===== src/rtl/cla_pkg.sv =====
// Shared definitions for the pipelined carry-lookahead adder.
//   GROUP_W    : width of one lookahead group (4 bits)
//   op_e       : operation select (add / subtract)
//   group_pg_t : bitwise propagate/generate plus group propagate/generate
package cla_pkg;

  localparam int GROUP_W = 4;

  typedef enum logic {
    OP_ADD = 1'b0,
    OP_SUB = 1'b1
  } op_e;

  typedef struct packed {
    logic [GROUP_W-1:0] p;
    logic [GROUP_W-1:0] g;
    logic               gp;
    logic               gg;
  } group_pg_t;

endpackage


===== src/rtl/cla_group4.sv =====
// One 4-bit carry-lookahead group.
//   a, b : group operand bits
//   ci   : carry into the group
//   pg   : bitwise p/g and group propagate/generate
//   s    : group sum bits for the given carry-in
module cla_group4
  import cla_pkg::*;
(
  input  logic [GROUP_W-1:0] a,
  input  logic [GROUP_W-1:0] b,
  input  logic               ci,
  output group_pg_t          pg,
  output logic [GROUP_W-1:0] s
);

  logic [GROUP_W-1:0] p;
  logic [GROUP_W-1:0] g;
  logic [GROUP_W-1:0] c;

  assign p = a ^ b;
  assign g = a & b;

  // Flat sum-of-products carries inside the group.
  assign c[0] = ci;
  assign c[1] = g[0] | (p[0] & ci);
  assign c[2] = g[1] | (p[1] & g[0]) | (p[1] & p[0] & ci);
  assign c[3] = g[2] | (p[2] & g[1]) | (p[2] & p[1] & g[0]) | (p[2] & p[1] & p[0] & ci);

  assign pg.p  = p;
  assign pg.g  = g;
  assign pg.gp = &p;
  assign pg.gg = g[3] | (p[3] & g[2]) | (p[3] & p[2] & g[1]) | (p[3] & p[2] & p[1] & g[0]);

  assign s = p ^ c;

endmodule


===== src/rtl/pipelined_cla_adder.sv =====
// Two-stage pipelined carry-lookahead adder/subtractor with valid/ready
// handshaking on both sides.
//   clk, rst_n           : clock (rising edge), asynchronous active-low reset
//   in_valid, in_ready   : operand beat handshake
//   x, y, c_in, sub      : operands, carry-in (add only), subtract select
//   out_valid, out_ready : result beat handshake
//   sum, c_out           : result and carry out of MSB (borrow-not on subtract)
//   overflow, zero       : signed overflow, sum == 0
// OUT_REG=1 registers the result (latency 2); OUT_REG=0 drives the result
// combinationally from the stage-1 registers (latency 1).
module pipelined_cla_adder
  import cla_pkg::*;
#(
  parameter int WIDTH   = 16,
  parameter bit OUT_REG = 1'b1
) (
  input  logic             clk,
  input  logic             rst_n,
  input  logic             in_valid,
  output logic             in_ready,
  input  logic [WIDTH-1:0] x,
  input  logic [WIDTH-1:0] y,
  input  logic             c_in,
  input  logic             sub,
  output logic             out_valid,
  input  logic             out_ready,
  output logic [WIDTH-1:0] sum,
  output logic             c_out,
  output logic             overflow,
  output logic             zero
);

  localparam int NG = WIDTH / GROUP_W;

  if ((WIDTH % GROUP_W) != 0 || WIDTH < 4 || WIDTH > 64) begin : g_bad_width
    $error("pipelined_cla_adder: WIDTH must be a multiple of 4 in 4..64");
  end

  // Second lookahead level: each group carry is a direct sum of products of
  // the group P/G terms and the carry-in, so nothing ripples between groups.
  function automatic logic [NG:0] group_carries(input group_pg_t [NG-1:0] pg,
                                                input logic cin);
    logic [NG:0] c;
    logic        term;
    c = '0;
    for (int k = 0; k <= NG; k++) begin
      term = cin;
      for (int m = 0; m < k; m++) term = term & pg[m].gp;
      c[k] = term;
      for (int j = 0; j < k; j++) begin
        term = pg[j].gg;
        for (int m = j + 1; m < k; m++) term = term & pg[m].gp;
        c[k] = c[k] | term;
      end
    end
    return c;
  endfunction

  // ---- stage 0 -> 1: operand conditioning and group p/g ----
  op_e                op_in;
  logic [WIDTH-1:0]   y_eff;
  group_pg_t [NG-1:0] pg_in;
  logic [WIDTH-1:0]   unused_s1;
  logic               take_in;
  logic               s2_ready;

  assign op_in   = sub ? OP_SUB : OP_ADD;
  assign y_eff   = (op_in == OP_SUB) ? ~y : y;
  assign take_in = in_valid & in_ready;

  for (genvar gi = 0; gi < NG; gi++) begin : g_grp_s1
    cla_group4 u_grp (
      .a  (x[gi*GROUP_W +: GROUP_W]),
      .b  (y_eff[gi*GROUP_W +: GROUP_W]),
      .ci (1'b0),
      .pg (pg_in[gi]),
      .s  (unused_s1[gi*GROUP_W +: GROUP_W])
    );
  end

  group_pg_t [NG-1:0] pg_p1;
  logic               cin_p1;
  op_e                op_p1;
  logic               vld_p1;

  always_ff @(posedge clk or negedge rst_n) begin
    if (!rst_n) vld_p1 <= 1'b0;
    else if (in_ready) vld_p1 <= in_valid;
  end

  // Add-mode carry-in only; the two's-complement +1 is injected from op_p1.
  always_ff @(posedge clk) begin
    if (take_in) begin
      pg_p1  <= pg_in;
      cin_p1 <= c_in & (op_in == OP_ADD);
      op_p1  <= op_in;
    end
  end

  assign in_ready = ~vld_p1 | s2_ready;

  // ---- stage 1 -> 2: carry resolution and result flags ----
  logic [NG:0]        gc;
  logic [WIDTH-1:0]   sum_c;
  group_pg_t [NG-1:0] unused_pg2;
  logic               c_msb;
  logic               c_out_c;
  logic               ovf_c;
  logic               zero_c;

  assign gc = group_carries(pg_p1, cin_p1 | (op_p1 == OP_SUB));

  // a = p|g, b = g reproduces the original per-bit p and g exactly.
  for (genvar gi = 0; gi < NG; gi++) begin : g_grp_s2
    cla_group4 u_grp (
      .a  (pg_p1[gi].p | pg_p1[gi].g),
      .b  (pg_p1[gi].g),
      .ci (gc[gi]),
      .pg (unused_pg2[gi]),
      .s  (sum_c[gi*GROUP_W +: GROUP_W])
    );
  end

  assign c_out_c = gc[NG];
  assign c_msb   = sum_c[WIDTH-1] ^ pg_p1[NG-1].p[GROUP_W-1];
  assign ovf_c   = c_msb ^ c_out_c;
  assign zero_c  = (sum_c == '0);

  if (OUT_REG) begin : g_out_reg
    logic             vld_p2;
    logic [WIDTH-1:0] sum_p2;
    logic             c_out_p2;
    logic             ovf_p2;
    logic             zero_p2;

    assign s2_ready = ~vld_p2 | out_ready;

    always_ff @(posedge clk or negedge rst_n) begin
      if (!rst_n) begin
        vld_p2   <= 1'b0;
        sum_p2   <= '0;
        c_out_p2 <= 1'b0;
        ovf_p2   <= 1'b0;
        zero_p2  <= 1'b0;
      end else if (s2_ready) begin
        vld_p2 <= vld_p1;
        if (vld_p1) begin
          sum_p2   <= sum_c;
          c_out_p2 <= c_out_c;
          ovf_p2   <= ovf_c;
          zero_p2  <= zero_c;
        end
      end
    end

    assign out_valid = vld_p2;
    assign sum       = sum_p2;
    assign c_out     = c_out_p2;
    assign overflow  = ovf_p2;
    assign zero      = zero_p2;
  end else begin : g_out_comb
    // Flags are masked so an empty pipeline (and reset) reads all zeros.
    assign s2_ready  = out_ready;
    assign out_valid = vld_p1;
    assign sum       = vld_p1 ? sum_c : '0;
    assign c_out     = vld_p1 & c_out_c;
    assign overflow  = vld_p1 & ovf_c;
    assign zero      = vld_p1 & zero_c;
  end

endmodule


===== config.mk =====
export PLATFORM = ihp-sg13g2
export DESIGN_NAME = pipelined_cla_adder
export DESIGN_NICKNAME = d
export VERILOG_FILES = /design/src/rtl/cla_pkg.sv /design/src/rtl/cla_group4.sv /design/src/rtl/pipelined_cla_adder.sv
export SDC_FILE = /design/constraint.sdc
export NUM_CORES = 1
export LEC_CHECK = 0
export CAP_MARGIN = 20
export CORE_ASPECT_RATIO = 0.8
export CORE_MARGIN = 20
export CORE_UTILIZATION = 40
export CTS_BUF_LIST = sg13g2_buf_4 sg13g2_buf_8
export CTS_CLUSTER_SIZE = 6
export DETAILED_ROUTE_END_ITERATION = 10
export DONT_BUFFER_PORTS = 1
export PLACE_DENSITY_LB_ADDON = 0.08
export SYNTH_ARGS = -nofsm -noshare
export SYNTH_HDL_FRONTEND = slang
export SYNTH_SLANG_ARGS = --single-unit

===== constraint.sdc =====
create_clock -name clk -period 1.6 [get_ports clk]
set_clock_uncertainty 0.1 [all_clocks]
set_input_delay 0.32 -clock clk [delete_from_list [all_inputs] [get_ports clk]]
set_output_delay 0.32 -clock clk [all_outputs]
set_load 0.05 [all_outputs]

==> results by group, run 1 <==
STA
  • Max transition margin: 0.869
  • Hold Vio Cnt, Final: 0
  • Setup TNS: 0 ns
  • Slew @ Worst Pin: 0.329 ns
  • RSZ-0062 raised after global routing: false
  • Max Freq: 0.718 GHz
  • Max-fanout violation count: 1
  • Clock period minus final worst setup slack: 1.39 ns
  • Setup violators final: 0
  • Slew Limit Fails: 0
  • Tcrit/Tclk final: 0.870

Logic synthesis
  • Count leader, synth: o21ai_1
  • Netlist Area Pre-Place: 0.00755 mm2
  • Avg Synthesized Cell Area: 14.7 um2
  • Dominant cells by area after synthesis: dfrbpq_1 (41%), o21ai_1 (11%), nand2_1 (7.7%)
  • Gate Count Post-Synth: 513
  • Seq/Total Area, Yosys: 0.409
  • Share of the synthesized area in the top cell type: 0.409
  • Synth Warn #: 1
  • Yosys reg bits: 63
  • Cell taking the most area after synthesis: dfrbpq_1
  • Synth top cells by count: o21ai_1 (88), nand2_1 (80), dfrbpq_1 (63)
  • Most used DFF post-synth: dfrbpq_1
  • Post-synthesis cell type count: 33

Critical path
  • Worst Path Required: 1.59 ns
  • CP Launch Type: register
  • Kind of critical path: register to register
  • Crit path DAT: 1.39 ns
  • CP Max Fanout: 4
  • CP Capture Type: register

Clocking
  • H-Tree Depth: 4
  • Worst-path clk slew: 0.03 ns
  • Maximum clock path buffer count: 2
  • Clk sink count: 63
  • CTS tree: built
  • Root Driver: buf_8
  • Hold_buf cts: 0
  • Worst-Skew Late Latency: 0.22 ns
  • CTS Buf Count: 17

Die
  • Starting Density: 0.421
  • Placement Rows: 31
  • Die height: 163 um
  • Core area: 0.0179 mm2
  • Tapcells: 0
  • DIE AREA: 0.0315 mm2
  • # IOs: 59
  • Die width: 194 um

GRT
  • Vias in the first global route: 3,589
  • GRT Overall Usage: 0.0600
  • Largest net degree at the start of global routing: 43
  • First-pass GRT wire length: 21,400 um
  • Remaining Overflow, GRT: 0
  • Antenna violations before repair: 0

Placed design
  • Input/output buffers: 0
  • GP Congestion: 0.516
  • Post-Place Cells: 538
  • HPWL after DPL: 11,000 um

Route
  • Vias per cell: 6.07
  • WL final: 13,600 um
  • DR iter-0 viols: 127
  • DRC Markers: 0
  • Vias: 3,387
  • Antenna-violating nets left: 0
  • WL per Instance: 24.4 um
  • Drt pass-1 iters: 6

Power and ir drop
  • Clk pwr share: 0.239
  • P per Cell Area: 622 mW/mm2
  • Sw Pwr: 0.00135 W
  • Internal Power: 0.00371 W
  • Combinational power share: 0.158
  • Share of power burned in registers: 0.603
  • VDD IR max: 12.6 mV
  • Leak: 649 nW
  • PnR Total Power: 0.00506 W
  • Sw Ratio: 0.267

Layout
  • Max FFs per register: 40
  • Area grow syn2layout: 7.64%
  • Most flop-heavy register: pg_p1
  • Fraction of layout cells with a size suffix above 1: 0.0520
  • Antenna Diode Count: 0
  • Final net count: 597
  • Post-route insts no fill: 558

Run
  • Maxcap violations: 0

Outcome
  • Violated checks: max-fanout violations
  • Status: finished, violations left

Min path
  • Min-delay worst type: input pin to asynchronous set/reset pin
-- what timing repair did --
| action | CTS | global route |
|---|---|---|
| setup endpoints to repair | 0 | 2 |
| gates resized for setup | 0 | 0 |
| setup buffers | 0 | 2 |
-- critical path: stages, from the launching register on --
cell and delay (ns):
dfrbpq_1 0.20, or2_1 0.17, a221oi_1 0.29, xnor2_1 0.17
nor3_1 0.11, nand4_1 0.13, o21ai_1 0.10
-- cell families (layout without fill, tap and decap cells) --
kind of cell	count (synthesis)	after routing	synth area share
other	1	42	0.000961
buffers and inverters	64	68	0.0656
AOI/OAI and AO/OA	123	123	0.157
and+or+nand+nor	190	190	0.224
DFF	63	63	0.409
muxes	12	12	0.0291
xor gates and xnor gates	60	60	0.115
-- layer usage --
layer / global-route usage / routed length, um
Metal4: 0 / 196
Metal3: 0.125 / 7760
Metal2: 0.113 / 5680
Metal5: 0 / 0
-- cell usage in the layout, fill, tap and decap left out --
cell	instances
o21ai_1	88
nand2_1	80
dfrbpq_1	63
tiehi	42
xor2_1	36
xnor2_1	24
inv_1	23
buf_8	19
buf_1	19
a21oi_1	16
nand2b_1	16
nor2b_1	15
nor3_1	15
nor2_1	11
mux2_1	11
nand3_1	10
nand4_1	10
a22oi_1	9
nand3b_1	8
a221oi_1	8
and3_1	7
buf_2	7
nor4_1	5
and4_1	4
or4_1	3
and2_1	2
a21o_1	2
or2_1	1
nor2_2	1
nor3_2	1
mux2_2	1
or3_1	1
-- power by group through the flow --
stage | sequential, W | clock (W) | combinational (W)
2_1_floorplan | 0.00298 | 0 | 0.000716
3_3_place_gp | 0.00308 | 0 | 0.000786
3_5_place_dp | 0.00308 | 0 | 0.000795
4_1_cts | 0.00307 | 0.00124 | 0.000797
6_report | 0.00305 | 0.00121 | 0.000800
5_1_grt | 0.00309 | 0.00130 | 0.000904
-- cell type report --
type | count | area [um2]
Multi-Input combinational cell | 385 | 3960
Clock inverter | 1 | 5.44
Fill cell | 1103 | 9810
Sequential cell | 63 | 3090
Inverter | 22 | 120
Timing Repair Buffer | 28 | 249
Clock buffer | 17 | 401
Tie cell | 42 | 305
-- per-stage QoR --
step	hold slack (ns)	setup slack [ns]	area [um2]	util
global placement	0.172	0.127	7710	0.430
finish	0.0950	0.207	8130	0.453
floorplan	0.160	0.00777	7850	-
CTS	0.0830	0.0604	8120	0.452
detailed placement	0.176	0.0822	7710	0.430
global route	0.0706	0.0438	8130	0.453
-- worst paths after layout --
| path | start | endpoint | depth (start not counted) | slack (ns) |
|---|---|---|---|---|
| min | rst_n | sum[2]$_DFFE_PN0P_ | 0 | 0.09 |
| max reg2reg | op_p1$_DFFE_PP_ | zero$_DFFE_PN0P_ | 6 | 0.21 |
| max | op_p1$_DFFE_PP_ | zero$_DFFE_PN0P_ | 6 | 0.21 |
| min reg2reg | pg_p1[5]$_DFFE_PP_ | pg_p1[5]$_DFFE_PP_ | 2 | 0.18 |
| max in group asynchronous | rst_n | sum[13]$_DFFE_PN0P_ | 0 | 1.28 |
| min in group clk | in_valid | vld_p1$_DFFE_PN0P_ | 1 | 0.10 |
No activity file was read; power rests on OpenSTA's default activity.
==> run 2, diff against run 1 <==
ABC_AREA = 1   (was default)
CORE_ASPECT_RATIO = 1.75   (was 0.8)
==> run 2 against run 1 <==
Area after synthesis is 19% lower. Worst hold slack got worse by 0.018 ns. Sequential cell count stayed put. Synthesized cell count decreased by 22%. Count of clock-buffer cells in the layout stayed put. Worst setup slack got worse by 0.064 ns. Combinational power is 18% lower. The flow still finishes with violations (max-fanout violations). Non-clock buffer count shrank 8. Wire length down 22%.
==> results by group, run 2 <==
Layout
  • Commonest non-fill, non-tap cell in the layout: nor2_1 (was o21ai_1)
  • Most frequent cells in the layout: nor2_1 (73), dfrbpq_1 (63), inv_1 (56) (was o21ai_1 (88), nand2_1 (80), dfrbpq_1 (63))
  • Most flop-heavy register: pg_p1 (unchanged)
  • Fraction of layout cells with a size suffix above 1: 0.0919 (was 0.0520)
  • Post-route insts no fill: 468 (was 558)
  • Max FFs per register: 40 (unchanged)
  • Area grow syn2layout: 12.9% (was 7.64%)
  • Antenna Diode Count: 0 (unchanged)
  • Final net count: 507 (was 597)

Route
  • WL final: 10,600 um (was 13,600 um)
  • DRC Markers: 0 (unchanged)
  • Vias: 2,454 (was 3,387)
  • Metal4 routed WL: 67 um (was 196 um)
  • Antenna-violating nets left: 0 (unchanged)
  • Metal3 Wirelength: 4550 um (was 7760 um)
  • Vias per cell: 5.24 (was 6.07)
  • WL per Instance: 22.6 um (was 24.4 um)
  • Wire length on Metal2: 5970 um (was 5680 um)
  • Highest routed metal layer: Metal4 (unchanged)
  • Drt pass-1 iters: 4 (was 6)
  • DR iter-0 viols: 82 (was 127)

Critical path
  • CP Launch Type: register (unchanged)
  • Worst R2R End: zero$_DFFE_PN0P_ (unchanged)
  • Reg2reg setup slack: 0.14 ns (was 0.21 ns)
  • Reg2Reg Depth: 15 (was 6)
  • CP Capture Type: register (unchanged)
  • CP endpoint: zero$_DFFE_PN0P_ (unchanged)
  • Crit. Startpoint: op_p1$_DFFE_PP_ (unchanged)
  • Kind of critical path: register to register (unchanged)
  • CP Max Fanout: 3 (was 4)
  • Worst Path Required: 1.61 ns (was 1.59 ns)
  • Reg-to-Reg Start: op_p1$_DFFE_PP_ (unchanged)
  • Crit path DAT: 1.47 ns (was 1.39 ns)

Power and ir drop
  • Share of power burned in registers: 0.616 (was 0.603)
  • VDD IR max: 7.24 mV (was 12.6 mV)
  • Leak: 524 nW (was 649 nW)
  • Combinational power share: 0.136 (was 0.158)
  • Sw Ratio: 0.254 (was 0.267)
  • P per Cell Area: 702 mW/mm2 (was 622 mW/mm2)
  • Clk pwr share: 0.248 (was 0.239)
  • Sw Pwr: 0.00123 W (was 0.00135 W)
  • Internal Power: 0.00361 W (was 0.00371 W)

Min path
  • Min-delay worst type: input pin to register (was input pin to asynchronous set/reset pin)
  • WHS Path Cells: 1

Logic synthesis
  • Most used DFF post-synth: dfrbpq_1 (unchanged)
  • Simple-gate share of the synthesized area: 0.197 (was 0.224)
  • Area share of xor/xnor cells in the synthesized design: 0.0855 (was 0.115)
  • Seq/Total Area, Yosys: 0.505 (was 0.409)
  • Share of the synthesized area in the top cell type: 0.505 (was 0.409)
  • Post-synthesis compound-gate area fraction: 0.114 (was 0.157)
  • Synth top cells by count: nor2_1 (73), dfrbpq_1 (63), inv_1 (55) (was o21ai_1 (88), nand2_1 (80), dfrbpq_1 (63))
  • Count leader, synth: nor2_1 (was o21ai_1)
  • Mux cell area share after synthesis: 0.0238 (was 0.0291)
  • Avg Synthesized Cell Area: 15.2 um2 (was 14.7 um2)
  • Yosys reg bits: 63 (unchanged)
  • Netlist Area Pre-Place: 0.00611 mm2 (was 0.00755 mm2)
  • Largest family of logic cells by synthesized area: simple AND/OR/NAND/NOR gates (unchanged)
  • Dominant cells by area after synthesis: dfrbpq_1 (51%), nor2_1 (8.7%), a21oi_1 (6.8%) (was dfrbpq_1 (41%), o21ai_1 (11%), nand2_1 (7.7%))
  • Post-synthesis cell type count: 28 (was 33)
  • Synth Warn #: 1 (unchanged)
  • Gate Count Post-Synth: 401 (was 513)
  • Cell taking the most area after synthesis: dfrbpq_1 (unchanged)

GRT
  • Largest net degree at the start of global routing: 22 (was 43)
  • Antenna violations before repair: 0 (unchanged)
  • Vias in the first global route: 2,594 (was 3,589)
  • Remaining Overflow, GRT: 0 (unchanged)
  • GRT Overall Usage: 0.0578 (was 0.0600)
  • First-pass GRT wire length: 16,700 um (was 21,400 um)

Clocking
  • Worst-Skew Late Latency: 0.23 ns (was 0.22 ns)
  • Post-CTS Setup Repair Bufs: 0 (unchanged)
  • H-Tree Depth: 4 (unchanged)
  • CTS tree: built (unchanged)
  • Root Driver: buf_8 (unchanged)
  • Maximum clock path buffer count: 2 (unchanged)
  • Hold_buf cts: 0 (unchanged)
  • Clk sink count: 63 (unchanged)
  • Number of cells upsized or downsized after cts: 0 (unchanged)
  • CTS Buf Count: 17 (unchanged)
  • Worst-path clk slew: 0.03 ns (about the same)

STA
  • Hold Vio Cnt, Final: 0 (unchanged)
  • Tcrit/Tclk final: 0.910 (was 0.870)
  • Setup TNS: 0 ns (unchanged)
  • Slew Limit Fails: 0 (unchanged)
  • Max transition margin: 0.896 (was 0.869)
  • Max-fanout violation count: 1 (unchanged)
  • Max Freq: 0.686 GHz (was 0.718 GHz)
  • RSZ-0062 raised after global routing: false (unchanged)
  • Clock period minus final worst setup slack: 1.46 ns (was 1.39 ns)
  • Setup violators final: 0 (unchanged)
  • Slew @ Worst Pin: 0.261 ns (was 0.329 ns)

Die
  • Core area: 0.0148 mm2 (was 0.0179 mm2)
  • DIE AREA: 0.0271 mm2 (was 0.0315 mm2)
  • Die width: 133 um (was 194 um)
  • Placement Rows: 42 (was 31)
  • Starting Density: 0.413 (was 0.421)
  • Die height: 203 um (was 163 um)
  • Tapcells: 0 (unchanged)
  • # IOs: 59 (unchanged)

Run
  • Maxcap violations: 0 (unchanged)

Placed design
  • Input/output buffers: 0 (unchanged)
  • Post-Place Cells: 450 (was 538)
  • GP Congestion: 0.515 (was 0.516)
  • HPWL after DPL: 8770 um (was 11,000 um)

Outcome
  • Status: finished, violations left (unchanged)
  • Violated checks: max-fanout violations (unchanged)
-- run 2: cell count changes after synthesis, sizes merged, moves of 11 or more --
cell / change
nor3: -11
buf: -30
xor2: -19
o21ai: -71
nand2: -44
a21oi: +31
inv: +38
nor2: +62
-- run 2: through the flow --
stage | utilization | total power [W] | setup slack, ns | hold WS [ns] | cell area (um2)
6_report | 0.466 | 0.00484 | 0.143 | 0.0767 | 6900
5_1_grt | 0.466 | 0.00507 | 0.0117 | 0.0766 | 6900
4_1_cts | 0.466 | 0.00490 | 0.107 | 0.0659 | 6900
3_5_place_dp | 0.439 | 0.00368 | 0.119 | 0.185 | 6490
3_3_place_gp | 0.439 | 0.00367 | 0.111 | 0.183 | 6490
2_1_floorplan | - | 0.00348 | 0.245 | 0.169 | 6410
-- run 2: layout make-up --
type / count / area (um2)
timing repair buffer: 20 / 181
inverter: 60 / 350
sequential: 63 / 3090
clock buffer: 17 / 401
tie: 42 / 305
clock inverter: 1 / 5.44
fill: 901 / 7890
multi-input combinational: 265 / 2570
-- run 2: worst min-delay path by stage --
stage,start,to
global placement,vld_p1$_DFFE_PN0P_,out_valid$_DFFE_PN0P_
global route,rst_n,out_valid$_DFFE_PN0P_
CTS,out_ready,out_valid$_DFFE_PN0P_
detailed placement,pg_p1[31]$_DFFE_PP_,pg_p1[31]$_DFFE_PP_
floorplan,pg_p1[31]$_DFFE_PP_,pg_p1[31]$_DFFE_PP_
finish,out_ready,out_valid$_DFFE_PN0P_
-- run 2: critical path, cell delays in order, from the launching register on --
cell      delay, ns
dfrbpq_1       0.21
inv_4          0.04
nand2_2        0.04
nand2_2        0.05
nand2_2        0.05
nand2_2        0.05
nand2_2        0.06
inv_2          0.03
o21ai_1        0.12
xnor2_1        0.17
nand4_1        0.13
nor2_1         0.08
nand3_1        0.08
nor2_1         0.07
nand2_1        0.05
nand2_1        0.03
-- run 2: power groups by stage --
stage,logic (W),registers [W],clock network (W)
detailed placement,0.000667,0.00301,0
finish,0.000658,0.00298,0.00120
global placement,0.000661,0.00301,0
CTS,0.000672,0.00300,0.00123
floorplan,0.000529,0.00295,0
global route,0.000762,0.00302,0.00129
-- run 2: layer usage --
metal   GRT usage  vias to the layer above
Metal5          0                        -
Metal4          0                        0
Metal3     0.0893                       16
Metal2      0.149                     1036
Metal1          -                     1402
-- run 2: logic make-up (layout without fill, tap and decap cells) --
kind of cell    after synthesis  in the layout
compound gates               73             73
xor+xnor                     36             36
buf+inv                      72             98
flops                        63             63
mux                           8              8
other cells                   1             42
simple gates                148            148
==> run 3, diff against run 2 <==
CORE_MARGIN = default   (was 20)
CORE_UTILIZATION = 60   (was 40)
PLACE_DENSITY = 0.79   (was default)
PLACE_DENSITY_LB_ADDON = default   (was 0.08)
==> run 3 against run 2 <==
The flow still finishes with violations (max-fanout violations). Maximum frequency is 1.3% lower. Non-clock buffer count increased by 5. Count of clock-buffer cells in the layout stayed put. Wire length down 8.2%. Total power down 0.58%. Die area is 31% lower. Sequential share of layout area shrank 0.30 points. Sequential cell count is the same. Utilization is 25 points higher. Highest routed layer unchanged.
==> results by group, run 3 (synthesized netlist as in run 2, its figures left out) <==
Layout
  • Post-route insts no fill: 473 (was 468)
  • Area grow syn2layout: 13.8% (was 12.9%)
  • Commonest non-fill, non-tap cell in the layout: nor2_1 (unchanged)
  • Fraction of layout cells with a size suffix above 1: 0.0951 (was 0.0919)
  • Most frequent cells in the layout: nor2_1 (72), dfrbpq_1 (61), inv_1 (56) (was nor2_1 (73), dfrbpq_1 (63), inv_1 (56))
  • Final net count: 512 (was 507)
  • Antenna Diode Count: 0 (unchanged)
  • Max FFs per register: 40 (unchanged)
  • Post-layout util: 0.713 (was 0.466)
  • Most flop-heavy register: pg_p1 (unchanged)

GRT
  • Largest net degree at the start of global routing: 18 (was 22)
  • First-pass GRT wire length: 15,800 um (was 16,700 um)
  • Vias in the first global route: 2,535 (was 2,594)
  • Antenna violations before repair: 0 (unchanged)
  • GRT Overall Usage: 0.0775 (was 0.0578)
  • Remaining Overflow, GRT: 0 (unchanged)

STA
  • Min Hold Slack: 0.0299 ns (was 0.0767 ns)
  • Hold Vio Cnt, Final: 0 (unchanged)
  • Slew Limit Fails: 0 (unchanged)
  • Max-fanout violation count: 2 (was 1)
  • Slew @ Worst Pin: 0.281 ns (was 0.261 ns)
  • Max transition margin: 0.888 (was 0.896)
  • RSZ-0062 raised after global routing: true (was false)
  • Max Freq: 0.677 GHz (was 0.686 GHz)
  • Tcrit/Tclk final: 0.923 (was 0.910)
  • Clock period minus final worst setup slack: 1.48 ns (was 1.46 ns)
  • Setup violators final: 0 (unchanged)

Run
  • Maxcap violations: 0 (unchanged)

Placed design
  • Input/output buffers: 0 (unchanged)
  • HPWL after DPL: 7850 um (was 8770 um)
  • GP Congestion: 0.507 (was 0.515)
  • Post-Place Cells: 448 (was 450)

Outcome
  • Violated checks: max-fanout violations (unchanged)
  • Status: finished, violations left (unchanged)

Critical path
  • CP Capture Type: register (unchanged)
  • Crit. Startpoint: op_p1$_DFFE_PP_ (unchanged)
  • CP Launch Type: register (unchanged)
  • Reg-to-Reg Start: op_p1$_DFFE_PP_ (unchanged)
  • Crit path DAT: 1.59 ns (was 1.47 ns)
  • Kind of critical path: register to register (unchanged)
  • CP Max Fanout: 3 (unchanged)
  • Worst Path Required: 1.71 ns (was 1.61 ns)

Route
  • DR iter-0 viols: 127 (was 82)
  • Metal3 Wirelength: 3660 um (was 4550 um)
  • Vias: 2,460 (was 2,454)
  • Vias per cell: 5.20 (was 5.24)
  • WL final: 9720 um (was 10,600 um)
  • DRC Markers: 0 (unchanged)
  • Wire length on Metal2: 5720 um (was 5970 um)
  • Antenna-violating nets left: 0 (unchanged)
  • WL per Instance: 20.5 um (was 22.6 um)
  • Drt pass-1 iters: 4 (unchanged)
  • Metal4 routed WL: 329 um (was 67 um)

Power and ir drop
  • Leak: 210 nW (was 524 nW)
  • VDD IR max: 4.50 mV (was 7.24 mV)
  • P per Cell Area: 693 mW/mm2 (was 702 mW/mm2)

Die
  • Die height: 168 um (was 203 um)
  • DIE AREA: 0.0187 mm2 (was 0.0271 mm2)
  • Tapcells: 0 (unchanged)
  • Starting Density: 0.627 (was 0.413)
  • # IOs: 59 (unchanged)
  • Core area: 0.00975 mm2 (was 0.0148 mm2)
  • Die width: 111 um (was 133 um)
  • Placement Rows: 34 (was 42)

Clocking
  • Worst-Skew Late Latency: 0.33 ns (was 0.23 ns)
  • Maximum clock path buffer count: 2 (unchanged)
  • H-Tree Depth: 4 (unchanged)
  • Clk sink count: 63 (unchanged)
  • Worst-path clk slew: 0.03 ns (about the same)
  • CTS Buf Count: 17 (unchanged)
  • CTS tree: built (unchanged)
  • Root Driver: buf_4 (was buf_8)

Min path
  • Worst hold start: x[15] (was out_ready)
  • Min-delay worst type: input pin to register (unchanged)
[run 3: cell types whose count changed in the layout (fill, tap and decap cells not counted), sizes merged]
cell,change
dlygate4sd3,+5
[run 3: power breakdown]
group	internal, W	switching (W)	total [W]
Combinational	0.000296	0.000376	0.000672
Sequential	0.00255	0.000431	0.00298
Clock	0.000753	0.000410	0.00116
Total	0.00360	0.00122	0.00481
[run 3: worst max-delay path: stages, from the launching register on]
cell and delay [ns]:
dfrbpq_2 0.21, inv_4 0.03, nand2_2 0.04, nand2_2 0.04, nand2_2 0.05, nand2_2 0.05, nand2_2 0.05, inv_2 0.03
o21ai_1 0.14, xnor2_1 0.17, nand4_1 0.12, nor2_1 0.07, nand3_1 0.08, nor2_1 0.08, nand2_1 0.06, nand2_1 0.03
[run 3: layer usage]
metal,global-route usage,part of all wire
Metal5,0,0
Metal4,0.00227,0.034
Metal3,0.108,0.38
Metal2,0.212,0.59
[run 3: worst paths after layout]
path | depth (start not counted) | end | slack, ns
setup / recovery | 15 | zero$_DFFE_PN0P_ | 0.12
hold / removal | 2 | pg_p1[35]$_DFFE_PP_ | 0.03
setup reg to reg | 15 | zero$_DFFE_PN0P_ | 0.12
hold reg to reg | 2 | pg_p1[31]$_DFFE_PP_ | 0.19
max in group asynchronous | 2 | sum[2]$_DFFE_PN0P_ | 0.66
min in group asynchronous | 1 | sum[7]$_DFFE_PN0P_ | 0.46
[run 3: final cells by class]
| cell class | count | area, um2 |
|---|---|---|
| Sequential cell | 63 | 3090 |
| Tie cell | 42 | 305 |
| Multi-Input combinational cell | 265 | 2570 |
| Timing Repair Buffer | 25 | 230 |
| Clock buffer | 17 | 392 |
| Inverter | 60 | 354 |
| Fill cell | 472 | 2800 |
| Clock inverter | 1 | 5.44 |
[run 3: stage by stage]
stage / worst slack, ns / total power [W] / area (um2) / TNS, ns
2_1_floorplan: 0.245 / 0.00348 / 6410 / 0
3_3_place_gp: 0.167 / 0.00362 / 6440 / 0
3_5_place_dp: 0.103 / 0.00365 / 6440 / 0
4_1_cts: 0.0755 / 0.00484 / 6920 / 0
5_1_grt: -0.00362 / 0.00505 / 6950 / -0.00362
6_report: 0.124 / 0.00481 / 6950 / 0
[run 3: what timing repair did]
| action | 4_1_cts | 5_1_grt |
|---|---|---|
| setup buffers | 0 | 1 |
| resized for setup | 0 | 5 |
| hold buffers | 5 | 0 |
| hold endpoints to repair | 14 | 0 |
| setup endpoints to repair | 0 | 1 |
